## src/rtl/pe_operand_join_pkg.sv

```systemverilog
// Shared defaults and sizing helper for the operand-join block and its lane buffers.
package pe_operand_join_pkg;

  localparam int unsigned DEFAULT_WIDTH_A = 16;
  localparam int unsigned DEFAULT_WIDTH_B = 32;
  localparam int unsigned DEFAULT_DEPTH   = 4;

  // Occupancy counters need one extra bit so that "full" (== depth) is representable.
  function automatic int unsigned count_width(input int unsigned depth);
    return $clog2(depth) + 1;
  endfunction

endpackage

```

## src/rtl/pe_operand_join_lane.sv

```systemverilog
// Single-lane circular buffer with a registered head entry and an occupancy count.
module pe_lane_fifo
  import pe_operand_join_pkg::*;
#(
  parameter int unsigned WIDTH = DEFAULT_WIDTH_A,
  parameter int unsigned DEPTH = DEFAULT_DEPTH
) (
  input  logic                            clk,
  input  logic                            rst,
  input  logic                            push_valid,
  output logic                            push_ready,
  input  logic [WIDTH-1:0]                push_data,
  input  logic                            pop,
  output logic [WIDTH-1:0]                head,
  output logic [count_width(DEPTH)-1:0]   count
);

  localparam int unsigned PW = $clog2(DEPTH);
  localparam int unsigned CW = count_width(DEPTH);
  localparam logic [CW-1:0] FULL = CW'(DEPTH);

  logic [WIDTH-1:0] mem [DEPTH];
  logic [PW-1:0]    wr_ptr;
  logic [PW-1:0]    rd_ptr;
  logic             do_push;
  logic             do_pop;

  // Ready is held high through reset; anything offered then is discarded below.
  assign push_ready = rst || (count < FULL);
  assign do_push    = push_valid && push_ready && !rst;
  assign do_pop     = pop && (count != '0) && !rst;
  assign head       = mem[rd_ptr];

  always_ff @(posedge clk) begin
    if (rst) begin
      mem    <= '{default: '0};
      wr_ptr <= '0;
      rd_ptr <= '0;
      count  <= '0;
    end else begin
      if (do_push) begin
        mem[wr_ptr] <= push_data;
        wr_ptr      <= wr_ptr + PW'(1);
      end
      if (do_pop) begin
        rd_ptr <= rd_ptr + PW'(1);
      end
      unique case ({do_push, do_pop})
        2'b10:   count <= count + CW'(1);
        2'b01:   count <= count - CW'(1);
        default: count <= count;
      endcase
    end
  end

endmodule

```

## src/rtl/pe_operand_join.sv

```systemverilog
// Joins two independent operand streams into FIFO-ordered (A, B) pairs for a PE.
module pe_operand_join
  import pe_operand_join_pkg::*;
#(
  parameter int unsigned WIDTH_A = DEFAULT_WIDTH_A,
  parameter int unsigned WIDTH_B = DEFAULT_WIDTH_B,
  parameter int unsigned DEPTH   = DEFAULT_DEPTH
) (
  input  logic                          clk,
  input  logic                          rst,
  input  logic                          in0_valid,
  output logic                          in0_ready,
  input  logic [WIDTH_A-1:0]            in0_data,
  input  logic                          in1_valid,
  output logic                          in1_ready,
  input  logic [WIDTH_B-1:0]            in1_data,
  output logic                          out_valid,
  input  logic                          out_ready,
  output logic [WIDTH_A-1:0]            out_a_data,
  output logic [WIDTH_B-1:0]            out_b_data,
  output logic [count_width(DEPTH)-1:0] count_a,
  output logic [count_width(DEPTH)-1:0] count_b
);

  logic fire;

  // A pair exists only when both lanes hold an entry; a fire drains one from each.
  assign out_valid = (count_a != '0) && (count_b != '0);
  assign fire      = out_valid && out_ready;

  pe_lane_fifo #(
    .WIDTH (WIDTH_A),
    .DEPTH (DEPTH)
  ) u_lane_a (
    .clk        (clk),
    .rst        (rst),
    .push_valid (in0_valid),
    .push_ready (in0_ready),
    .push_data  (in0_data),
    .pop        (fire),
    .head       (out_a_data),
    .count      (count_a)
  );

  pe_lane_fifo #(
    .WIDTH (WIDTH_B),
    .DEPTH (DEPTH)
  ) u_lane_b (
    .clk        (clk),
    .rst        (rst),
    .push_valid (in1_valid),
    .push_ready (in1_ready),
    .push_data  (in1_data),
    .pop        (fire),
    .head       (out_b_data),
    .count      (count_b)
  );

endmodule

```

## config.mk

```make
export PLATFORM = ihp-sg13g2
export DESIGN_NAME = pe_operand_join
export DESIGN_NICKNAME = d
export VERILOG_FILES = /design/src/rtl/pe_operand_join_pkg.sv /design/src/rtl/pe_operand_join_lane.sv /design/src/rtl/pe_operand_join.sv
export SDC_FILE = /design/constraint.sdc
export NUM_CORES = 1
export LEC_CHECK = 0
export ABC_CLOCK_PERIOD_IN_PS = 1600
export BUFFER_PORTS_ARGS = -buffer_cell sg13g2_buf_2
export CORE_MARGIN = 25
export CORE_UTILIZATION = 45
export DETAILED_ROUTE_END_ITERATION = 12
export GPL_ROUTABILITY_DRIVEN = 1
export PLACE_DENSITY = 0.61
export SLEW_MARGIN = 0
export SYNTH_ARGS = -nofsm -noshare
export SYNTH_HDL_FRONTEND = slang
export SYNTH_HIERARCHICAL = 1
export SYNTH_SLANG_ARGS = --single-unit
```

## constraint.sdc

```tcl
create_clock -name clk -period 1.6 [get_ports clk]
set_clock_uncertainty 0.1 [all_clocks]
set_input_delay 0 -clock clk [delete_from_list [all_inputs] [get_ports clk]]
set_output_delay 0 -clock clk [all_outputs]
set_load 0.01 [all_outputs]
```

# Yosys cells after proc, flatten, opt, wreduce, memory -nomap -nowiden

Cells that the tools add are included.

Add/subtract/negate cells: 8
$lt $le $gt $ge: 8
Eq/ne operators: 4
Multiplexer cells: 14
Bitwise gates (word level): 4
Reductions and logical operators: 19

Operator list:

| kind                                                                  | count |
|---|---|
| 128-bit bitwise mux                                                   | 1 |
| 32-bit 2-to-1 mux                                                     | 3 |
| 32-bit binary-select mux with 2-bit select                            | 1 |
| 64-bit bitwise mux                                                    | 1 |
| 32-bit demux with 2-bit select                                        | 1 |
| 16-bit 2-to-1 mux                                                     | 3 |
| 16-bit binary-select mux with 2-bit select                            | 1 |
| 16-bit demux with 2-bit select                                        | 1 |
| 3-bit >= comparator, second input constant                            | 4 |
| 1-bit logical AND                                                     | 12 |
| 2-bit inverter with 3-bit output                                      | 4 |
| 3-bit one-hot mux with 2 select lines                                 | 2 |
| 2-bit by 1-bit adder with 2-bit output, second input constant         | 4 |
| 3-bit by 1-bit adder with 3-bit output, second input constant         | 2 |
| 3-bit by 1-bit < comparator with 1-bit output, second input constant  | 2 |
| 3-bit < comparator, second input constant                             | 2 |
| 3-bit nonzero test                                                    | 2 |
| 3-bit by 1-bit subtractor with 3-bit output, second input constant    | 2 |
| 2-bit by 1-bit equality test with 1-bit output, second input constant | 2 |
| 2-bit equality test, second input constant                            | 2 |
| 2-bit nonzero test                                                    | 2 |
| 1-bit logical OR                                                      | 2 |
| 1-bit logical NOT                                                     | 1 |

Register bits: 206
Bits of input ports: 53
Output and inout bits: 57
Logic and storage cells: 71

# Logic depth before layout (Yosys ltp)

Gate-level depths: netlist of the first run.

Depth in word-level cells: 7
Depth in mapped cells: 8
Depth with buffers taken out: 6

# Hierarchy

The synthesis of the first run kept the hierarchy.

By module, submodules not included:

| module                   | times used | cells an instance | area each (um^2) | seq. area each (um^2) |
|---|---|---|---|---|
| pe_lane_fifo at u_lane_b | 1          | 659               | 12561.0          | 6613.5 |
| pe_lane_fifo at u_lane_a | 1          | 354               | 6471.9           | 3478.2 |
| pe_operand_join          | 1          | 5                 | 54.4             | 0.0 |

# Least setup slack after synthesis of the first run

No wires, ideal clock.

Path type: flip-flop to flip-flop
Start point: register u_lane_a.count[1]
End point: register u_lane_a.count[0]
Data arrival time: 0.990 ns
Slack: 0.386 ns
Stages on the path, launching flop included: 8
Period minus slack after synthesis: 1.214 ns
Cell sequence: dfrbpq_1 nor3_2 nor3_1 buf_1 xor2_1 a221oi_1 or2_1 a21oi_1

Longest elaborated chain between the ends: 7
Elaborated cells on any way between the ends: 13

RTL lines:

| element                                                                               | line                       | source |
|---|---|---|
| from (decl)                                                                           | pe_operand_join_lane.sv:15 | `output logic [count_width(DEPTH)-1:0] count` |
| from (signal assigned)                                                                | pe_operand_join_lane.sv:49 | `2'b10: count <= count + CW'(1);` |
| from (signal assigned)                                                                | pe_operand_join_lane.sv:50 | `2'b01: count <= count - CW'(1);` |
| from (signal assigned)                                                                | pe_operand_join_lane.sv:51 | `default: count <= count;` |
| 3-bit nonzero test *                                                                  | pe_operand_join.sv:28      | `assign out_valid = (count_a != '0) && (count_b != '0);` |
| 1-bit logical AND *                                                                   | pe_operand_join.sv:28      |  |
| 1-bit logical AND *                                                                   | pe_operand_join.sv:29      | `assign fire = out_valid && out_ready;` |
| via fire                                                                              | pe_operand_join.sv:25      | `logic fire;` |
| 1-bit logical AND * (2 in series)                                                     | pe_operand_join_lane.sv:31 | `assign do_pop = pop && (count != '0) && !rst;` |
| 2-bit by 1-bit equality test with 1-bit output or 2-bit equality test (tied branches) | pe_operand_join_lane.sv:48 | `unique case ({do_push, do_pop})` |
| 3-bit one-hot mux with 2 select lines or 2-bit nonzero test (tied branches)           | -                          |  |

Mark *: on every way through the listed nets, which the timed path passes. The rest lies on a longest branch.
A chain may end at the register's enable or synchronous reset.

# Final worst setup path of the first run

Start point: register u_lane_b.rd_ptr[1]
End point: output port out_b_data[17]

Longest elaborated chain between the ends: 4

RTL lines:

| element                                                | line                       | source |
|---|---|---|
| from (decl)                                            | pe_operand_join_lane.sv:24 | `logic [PW-1:0] rd_ptr;` |
| from (signal assigned)                                 | pe_operand_join_lane.sv:46 | `rd_ptr <= rd_ptr + PW'(1);` |
| 2-bit inverter with 3-bit output (not written as such) | pe_operand_join_lane.sv:32 | `assign head = mem[rd_ptr];` |
| 32-bit binary-select mux with 2-bit select             | pe_operand_join_lane.sv:32 |  |
| 32-bit 2-to-1 mux (not written as such) (2 in series)  | pe_operand_join_lane.sv:32 |  |
| to (decl)                                              | pe_operand_join.sv:20      | `output logic [WIDTH_B-1:0] out_b_data,` |

No other way between the ends. The select of a mux whose other input is x is not followed.

==> impl_metrics.yaml, run 1 <==
outcome:
  outcome: "finished clean"
power_and_ir_drop:
  net-switching-power_mw: 2.05
  sw_frac_of_total_pct: 16.6
  clkPwrFrac_pct: 34.4
  ir_worst_vdd_v: 0.0128
  powerDensity_nw_per_um2: 515
  p_int_mw: 10.3
  p_leak_nw: 1260
  pwr-share-seq_pct: 58.4
  p_comb_share_pct: 7.2
  finalPower_mw: 12.4
route:
  initialDrtViolationCount: 391
  antenna_left: 0
  via_count: 8083
  wl_per_cell_um: 26.0
  vias_per_cell: 5.55
  drc: 0
  dr.pass1.iters: 4
  routed_wl_um: 37900
global_route:
  grt_pass1_wl_um: 59300
  grt_max_degree: 9
  gr-total-overflow: 0
  global_route.usage.metal2_pct: 19.2
  grtUsagemetal4_pct: 0
  gr-usage-all-layers_pct: 7.62
  grt_pass1_vias: 8564
  antenna_found_initial: 0
  grt_use_metal3_pct: 12.1
  top_usage_layer: "Metal2"
timing:
  rsz0062_at_grt: "false"
  worst_slew_pin_slew_ns: 0.424
  fin_ws_ns: 0.152
  setup_tns_ns: 0
  finalCriticalPeriod_ns: 1.45
  fin_crit_sh_pct: 90.5
  slew_violations: 0
  clock.fmax_ghz: 0.691
  slew_headroom_pct: 83.1
  drv_fanout: 0
  hold_viol: 0
  finalSetupViolations: 0
worst_setup_path:
  regToRegSetupSlack_ns: 0.27
  worstSetupEndpoint: "out_b_data[17]"
  reg2reg_from: "u_lane_b/count[2]"
  cp_slowest_cell: "dfrbpq_1"
  worstSetupStartpointType: "flip-flop"
  crit_start: "u_lane_b/rd_ptr[1]"
  critPathMaxStageDelay_ns: 0.39
  r2r_end: "u_lane_a/count[1]"
  crit_fanout: 8
  critPathRequiredTime_ns: 1.50
  crit_path_cell_trace: "buf_4 > mux4_1 > buf_2"
  critPathCaptureType: "output pin"
  rr_worst_depth: 8
  critPathArrivalTime_ns: 1.35
  path_class: "flip-flop to output pin"
clocking:
  htree_levels: 2
  numCtsBuffers: 31
  clockBufferDepth: 3
  clkTransAtPathRegs_ns: 0.03
  cts_tree: "done"
  clock_latency_ns: 0.30
  cts.sinks: 206
  clockRootBuffer: "buf_8"
  ctsResizeCount: 0
yosys:
  ys_top_cells_by_count: "306 x nand2_1, 206 x dfrbpq_1, 128 x a21oi_1"
  ys_seq_elements: 206
  syn_area_per_cell_um2: 18.7
  synthTopCellsByArea: "dfrbpq_1 53%, nand2_1 12%, mux4_1 9.6%, a21oi_1 6.1%, a21oi_2 5.3%"
  synth_top_area_share_pct: 52.9
  netlist_instances: 1018
  synth-main-ff-cell: "dfrbpq_1"
  yosysWarnings: 5
  yosysSeqAreaShare_pct: 52.9
  synth.largest_area_cell: "dfrbpq_1"
  syn_area_um2: 19100
  ys_types: 31
  synth.most_common_cell: "nand2_1"
flow_run:
  cap_viol_max_count: 0
final_layout:
  diodes: 0
  stdcell_count: 1457
  multiInputGateArea_um2: 8080
  fin_area_um2: 24000
  syn2layout_area_growth_pct: 25.8
  regArea_um2: 10100
  drive_above_1_share_pct: 22.6
  layout.nets: 1509
  fillers: 2209
place:
  port-buffer-count: 109
  place_area_um2: 21800
  pre_cts_slack_ns: 0.284
  hpwlAfterDp_um: 28700
  dp_cells: 1372
  gp_congestion: 0.512
die:
  start_util_pct: 45.5
  die_x_um: 256
  die_y_um: 256
  rows: 54
  io_pins: 110
  dieArea_um2: 65500
  taps: 0
  core_area_um2: 41900
hold_path:
  hold_class: "input port to flip-flop"
-- through the flow --
step	hold slack [ns]	utilization, %
after global routing	0.135	57.3
after global placement	0.0983	52.0
after floorplan	-0.000824	-
after CTS	0.0981	57.3
after detailed placement	0.0995	52.0
final	0.108	57.3
-- state kept, by name (all words and copies together) (netlist names) --
register,cells
u_lane_b/wr_ptr,2
u_lane_a/rd_ptr,2
u_lane_a/count,3
u_lane_a/wr_ptr,2
u_lane_b/rd_ptr,2
u_lane_a/mem,64
u_lane_b/mem,128
u_lane_b/count,3
-- metal layers --
metal   share of wire (%)  wire length, um
Metal3                 43            16400
Metal4                1.5              573
Metal2                 55            20900
Metal5                  0                0
-- area by class of cell --
type | instances | area share (%)
multi-input cells | 721 | 33.7
tie cells | 206 | 6.23
repair buffers | 287 | 12.2
inverters | 3 | 0.0680
flip-flops and latches | 206 | 42.0
clock buffers | 33 | 5.78
clock inverters | 1 | 0.0302
-- worst min-delay path by stage --
stage,from,endpoint,slack (ns),cells after the start
after floorplan,in0_data[5],u_lane_a/mem[53],-0.0008,2
after global placement,in1_data[26],u_lane_b/mem[90],0.1,3
after detailed placement,in0_data[13],u_lane_a/mem[61],0.1,3
after CTS,out_ready,u_lane_a/count[2],0.1,7
after global routing,out_ready,u_lane_a/count[0],0.13,8
final,out_ready,u_lane_a/count[2],0.11,7
-- power groups by stage --
stage	registers (mW)	logic, mW	clock network (mW)
5_1_grt	7.24	0.979	4.49
3_5_place_dp	7.29	0.809	0
4_1_cts	7.23	0.889	4.31
2_1_floorplan	7.26	0.541	0
3_3_place_gp	7.28	0.805	0
6_report	7.23	0.885	4.26
-- critical path: cells and delay by family (launching register included) --
kind                   cells  cell delay, ns
flip-flops                 1            0.39
buffers and inverters      2            0.38
multiplexers               1            0.28
-- cell usage in the layout, fill, tap and decap left out, drive strengths merged, types with 9 or more instances in the layout --
master / instances
tiehi: 206
dlygate4sd3: 51
nand2: 376
nor2: 13
dfrbpq: 206
nand2b: 24
a21oi: 198
nor2b: 10
mux4: 48
nor3: 9
buf: 269
-- timing repair --
action	CTS	global route
setup buffers	0	0
hold buffers	51	0
hold endpoints to repair	201	0
-- cell families (layout without fill, tap and decap cells) --
group                  Yosys count  in the layout  synth area share [%]
XOR/XNOR                        10             10                 0.760
buffers and inverters           89            324                  4.71
other                            2            206                0.0760
flip-flops                     206            206                  52.9
AND/OR/NAND/NOR                449            449                  19.6
multiplexers                    48             48                  9.58
AO/OA/AOI/OAI                  214            214                  12.4
Power figures use the tool's default switching activity.
==> run 2: changes to the inputs <==
==> constraint.sdc (replaced) <==
create_clock -name clk -period 1.6 [get_ports clk]
set_clock_uncertainty 0.1 [all_clocks]
set_input_delay 0 -clock clk [delete_from_list [all_inputs] [get_ports clk]]
set_output_delay 0 -clock clk [all_outputs]
set_load 0.1 [all_outputs]
==> run 2 against run 1 <==
Wire length about the same. Combinational power increased by 33%. Count of clock-buffer cells in the layout unchanged. Non-clock buffer count increased by 3. Final area increased by 1.2%. Hold slack improved by 0.049 ns.
==> impl_metrics.yaml, run 2 (synthesized netlist as in run 1, its figures left out) <==
outcome:
  outcome: "finished clean"
power_and_ir_drop:
  ir_worst_vdd_v: 0.0110
  finalPower_mw: 12.7
  powerDensity_nw_per_um2: 522
  p_leak_nw: 1240
global_route:
  grt_max_degree: 9
  grt_pass1_vias: 8640
  antenna_found_initial: 0
  gr-usage-all-layers_pct: 7.65
  gr-total-overflow: 0
  grt_pass1_wl_um: 59300
final_layout:
  regArea_um2: 10100
  largestRegisters: "u_lane_b/mem x128, u_lane_a/mem x64"
  largest_reg_flops: 128
  drive_above_1_share_pct: 22.8
  utilization_pct: 58.0
  multiInputGateArea_um2: 8080
  final_common_cell: "nand2_1"
  regMostFlops: "u_lane_b/mem"
  fillers: 2236
  layout.nets: 1512
  syn2layout_area_growth_pct: 27.4
  diodes: 0
  fin_area_um2: 24300
  final_cell_mix: "306 x nand2_1, 206 x dfrbpq_1, 206 x tiehi"
clocking:
  post-cts-setup-buffers: 0
  cts_tree: "done"
  htree_levels: 2
  clock_latency_ns: 0.30
  clkTransAtPathRegs_ns: 0.03
  clockRootBuffer: "buf_8"
  numCtsBuffers: 31
  clockBufferDepth: 3
  cts.sinks: 206
worst_setup_path:
  crit_fanout: 8
  worstSetupStartpointType: "flip-flop"
  cp_slowest_cell: "dfrbpq_1"
  r2r_end: "u_lane_a/mem[17]"
  regToRegSetupSlack_ns: 0.18
  crit_path_cell_trace: "buf_2 > mux4_1 > buf_2"
  critPathArrivalTime_ns: 1.44
  reg2reg_from: "u_lane_a/wr_ptr[1]"
  rr_worst_depth: 5
  critPathTopFamily: "buffers and inverters"
  critPathCaptureType: "output pin"
  critPathMaxStageDelay_ns: 0.32
  cpMostUsedCell: "buf_2"
  critPathRequiredTime_ns: 1.50
  path_class: "flip-flop to output pin"
  critPathBufInv: 2
place:
  place_area_um2: 22100
  gp_congestion: 0.512
  hpwlAfterDp_um: 28700
  port-buffer-count: 109
timing:
  slew_headroom_pct: 83.5
  hold_slack_ns: 0.158
  clock.fmax_ghz: 0.650
  setup_tns_ns: 0
  rsz0062_at_grt: "true"
  worst_slew_pin_slew_ns: 0.413
  fin_crit_sh_pct: 96.2
  finalCriticalPeriod_ns: 1.54
  slew_violations: 0
  finalSetupViolations: 0
  hold_viol: 0
  drv_fanout: 0
hold_path:
  holdCritStartpoint: "out_ready"
  whs_path_depth: 7
  whs_endpoint: "u_lane_b/count[2]"
  hold_class: "input port to flip-flop"
flow_run:
  cap_viol_max_count: 0
die:
  dieArea_um2: 65500
  die_y_um: 256
  die_x_um: 256
  start_util_pct: 45.5
  taps: 0
  rows: 54
  io_pins: 110
  core_area_um2: 41900
route:
  initialDrtViolationCount: 319
  routed_wl_um: 37900
  antenna_left: 0
  vias_per_cell: 5.51
  wl_per_cell_um: 26.0
  drc: 0
  via_count: 8045
  dr.pass1.iters: 4
[run 2: repair_timing]
action | CTS | global route
gates resized for setup | 0 | 1
setup endpoints to repair | 0 | 19
endpoints found under the hold margin | 200 | 0
hold buffers | 52 | 0
[run 2: area by class of cell]
| type | instances | area share [%] |
|---|---|---|
| repair buffers | 290 | 13.3 |
| flip-flops and latches | 206 | 41.5 |
| tie cells | 206 | 6.15 |
| multi-input cells | 721 | 33.3 |
| clock buffers | 33 | 5.71 |
| inverters | 3 | 0.0672 |
| clock inverters | 1 | 0.0299 |
[run 2: metrics by stage]
step           worst slack, ns  instances
2_1_floorplan           0.0725       1222
3_3_place_gp             0.237       1374
3_5_place_dp             0.176       1374
4_1_cts                 0.0140       1460
5_1_grt                -0.0367       1460
6_report                0.0610       1460
[run 2: worst max-delay path by stage]
stage | to | startpoint | cells after the start | slack (ns)
5_1_grt | out_b_data[1] | u_lane_b/rd_ptr[1] | 3 | -0.04
6_report | out_b_data[1] | u_lane_b/rd_ptr[1] | 3 | 0.06
4_1_cts | out_b_data[1] | u_lane_b/rd_ptr[1] | 3 | 0.01
3_5_place_dp | u_lane_b/mem[96] | u_lane_b/count[2] | 5 | 0.18
3_3_place_gp | u_lane_b/mem[96] | u_lane_b/count[2] | 5 | 0.24
2_1_floorplan | u_lane_a/count[0] | u_lane_a/count[1] | 7 | 0.07
[run 2: where the power goes]
part           internal [mW]  switching [mW]
combinational          0.437           0.747
clock                   2.76            1.51
sequential              7.16          0.0645
total                   10.4            2.32
[run 2: metal layers]
layer	vias to the layer above	routed length, um	global-route usage (%)
Metal1	4324	-	-
Metal2	3671	20900	19.2
Metal3	50	16800	12.2
Metal4	0	265	0
Metal5	-	0	0
[run 2: worst min-delay path, cell delays in order]
cell      delay, ns
buf_2          0.06
inv_1          0.05
nor3_1         0.06
buf_1          0.13
nand2b_1       0.08
a22oi_1        0.07
nor2_1         0.05
==> run 3: changes to the inputs <==
--- a/config.mk
+++ b/config.mk
@@ -12,6 +12,7 @@
 export DETAILED_ROUTE_END_ITERATION = 12
 export GPL_ROUTABILITY_DRIVEN = 1
 export PLACE_DENSITY = 0.61
+export SETUP_SLACK_MARGIN = 0.5
 export SLEW_MARGIN = 0
 export SYNTH_ARGS = -nofsm -noshare
 export SYNTH_HDL_FRONTEND = slang
==> run 3 against run 2 <==
Die area unchanged. Setup slack better by 0.25 ns. Cell count up 6.6%. Sequential cell count unchanged. Hold slack worse by 0.15 ns. Fmax up 20%. Global-route usage up 0.41 points. Critical path depth up 5. Utilization up 10 points. Via count up 6.9%. Count of clock-buffer cells in the layout unchanged. Wire length up 11%. Critical path type is now flip-flop to flip-flop.
==> impl_metrics.yaml, run 3 (synthesized netlist as in run 1, its figures left out) <==
route:
  wl_per_cell_um: 27.0
  antenna_left: 0
  routed_wl_um: 42000
  via_count: 8597
  dr.pass1.iters: 4
  initialDrtViolationCount: 460
  drc: 0
  vias_per_cell: 5.53
hold_path:
  hold_class: "input port to flip-flop"
timing:
  drv_fanout: 0
  rsz0062_at_grt: "true"
  fin_crit_sh_pct: 80.3
  clock.fmax_ghz: 0.778
  setup_tns_ns: 0
  hold_viol: 0
  finalCriticalPeriod_ns: 1.29
  finalSetupViolations: 0
  slew_violations: 0
  worst_slew_pin_slew_ns: 0.255
  slew_headroom_pct: 89.8
clocking:
  clockRootBuffer: "buf_8"
  cts.sinks: 206
  clkTransAtPathRegs_ns: 0.03
  clock_latency_ns: 0.30
  clockBufferDepth: 3
  cts_tree: "done"
  htree_levels: 2
  numCtsBuffers: 31
die:
  dieArea_um2: 65500
  die_y_um: 256
  die_x_um: 256
  io_pins: 110
  start_util_pct: 45.5
  core_area_um2: 41900
  taps: 0
  rows: 54
global_route:
  gr-usage-all-layers_pct: 8.07
  gr-total-overflow: 0
  antenna_found_initial: 0
  top_usage_layer: "Metal2"
  grt_pass1_vias: 8907
  grt_use_metal3_pct: 12.2
  grt_max_degree: 9
  grtUsagemetal4_pct: 0.0332
  global_route.usage.metal2_pct: 20.9
  grt_pass1_wl_um: 62300
worst_setup_path:
  critPathCaptureType: "flip-flop"
  cp_slowest_cell: "dfrbpq_2"
  critPathMaxStageDelay_ns: 0.20
  worstSetupStartpointType: "flip-flop"
  critPathArrivalTime_ns: 1.36
  crit_fanout: 5
  critPathTopFamily: "buffers and inverters"
  path_class: "flip-flop to flip-flop"
  critPathRequiredTime_ns: 1.67
  critPathBufInv: 4
  crit_path_cell_trace: "buf_2 > nand2b_2 > buf_1 > nor3_2 > buf_8 > buf_4 > nand2_2 > a21oi_2"
place:
  hpwlAfterDp_um: 29300
  gp_congestion: 0.505
  place_area_um2: 22400
  port-buffer-count: 109
final_layout:
  syn2layout_area_growth_pct: 50.0
  final_common_cell: "tiehi"
  largestRegisters: "u_lane_b/mem x128, u_lane_a/mem x64"
  diodes: 0
  drive_above_1_share_pct: 42.7
  layout.nets: 1608
  final_cell_mix: "206 x tiehi, 205 x nand2_2, 193 x dfrbpq_1"
  fin_area_um2: 28600
  regMostFlops: "u_lane_b/mem"
  largest_reg_flops: 128
  utilization_pct: 68.3
  fillers: 1832
power_and_ir_drop:
  finalPower_mw: 13.1
  p_leak_nw: 1110
  powerDensity_nw_per_um2: 457
  ir_worst_vdd_v: 0.0256
outcome:
  outcome: "finished clean"
flow_run:
  cap_viol_max_count: 0
==> run 3: layout make-up <==
class / count / area (um2) / area share (%)
Tie cell: 206 / 1500 / 5.22
Inverter: 3 / 16.3 / 0.0570
Clock buffer: 33 / 1390 / 4.85
Timing Repair Buffer: 386 / 6630 / 23.2
Multi-Input combinational cell: 721 / 8980 / 31.4
Clock inverter: 1 / 7.26 / 0.0253
Sequential cell: 206 / 10100 / 35.3
==> run 3: worst reg2reg max path, stage delays in order, from the launching register on <==
cell and delay [ns]:
dfrbpq_2 0.20, buf_2 0.08, nand2b_2 0.13, buf_1 0.11, nor3_2 0.17, buf_8 0.13, buf_4 0.12, nand2_2 0.06
a21oi_2 0.07
==> run 3: report_power, final <==
| group | internal (mW) | switching [mW] | total [mW] |
|---|---|---|---|
| Combinational | 0.722 | 0.868 | 1.59 |
| Sequential | 7.17 | 0.0619 | 7.23 |
| Clock | 2.76 | 1.51 | 4.27 |
| Total | 10.7 | 2.44 | 13.1 |
==> run 3: metal layers <==
metal	vias to the layer above	wire length (um)
Metal1	4531	-
Metal2	3949	24400
Metal3	115	17100
Metal4	2	548
Metal5	-	7
==> run 3: timing repair <==
item,in CTS,in global routing
pin swaps,13,104
hold buffers,54,0
endpoints found under the hold margin,203,0
endpoints found under the setup margin,246,253
setup buffers,50,49
resized for setup,177,326
==> run 3: path summary, 6_finish.rpt <==
| path | end | startpoint | slack [ns] | depth (start not counted) |
|---|---|---|---|---|
| worst min register to register | u_lane_b/mem[34] | u_lane_b/mem[34] | 0.19 | 2 |
| worst max register to register | u_lane_b/mem[43] | u_lane_b/count[2] | 0.31 | 8 |
| worst max-delay path | u_lane_b/mem[43] | u_lane_b/count[2] | 0.31 | 8 |
| worst min-delay path | u_lane_b/mem[85] | rst | 0.005 | 3 |
==> run 3: stage by stage <==
stage                     setup WS (ns)  cells  hold WS [ns]
after global routing              0.265   1556     -0.000142
after detailed placement          0.217   1369        0.0982
final                             0.315   1556       0.00519
after global placement            0.236   1369        0.0953
after CTS                         0.356   1507       0.00336
after floorplan                   0.342   1222     -0.000824
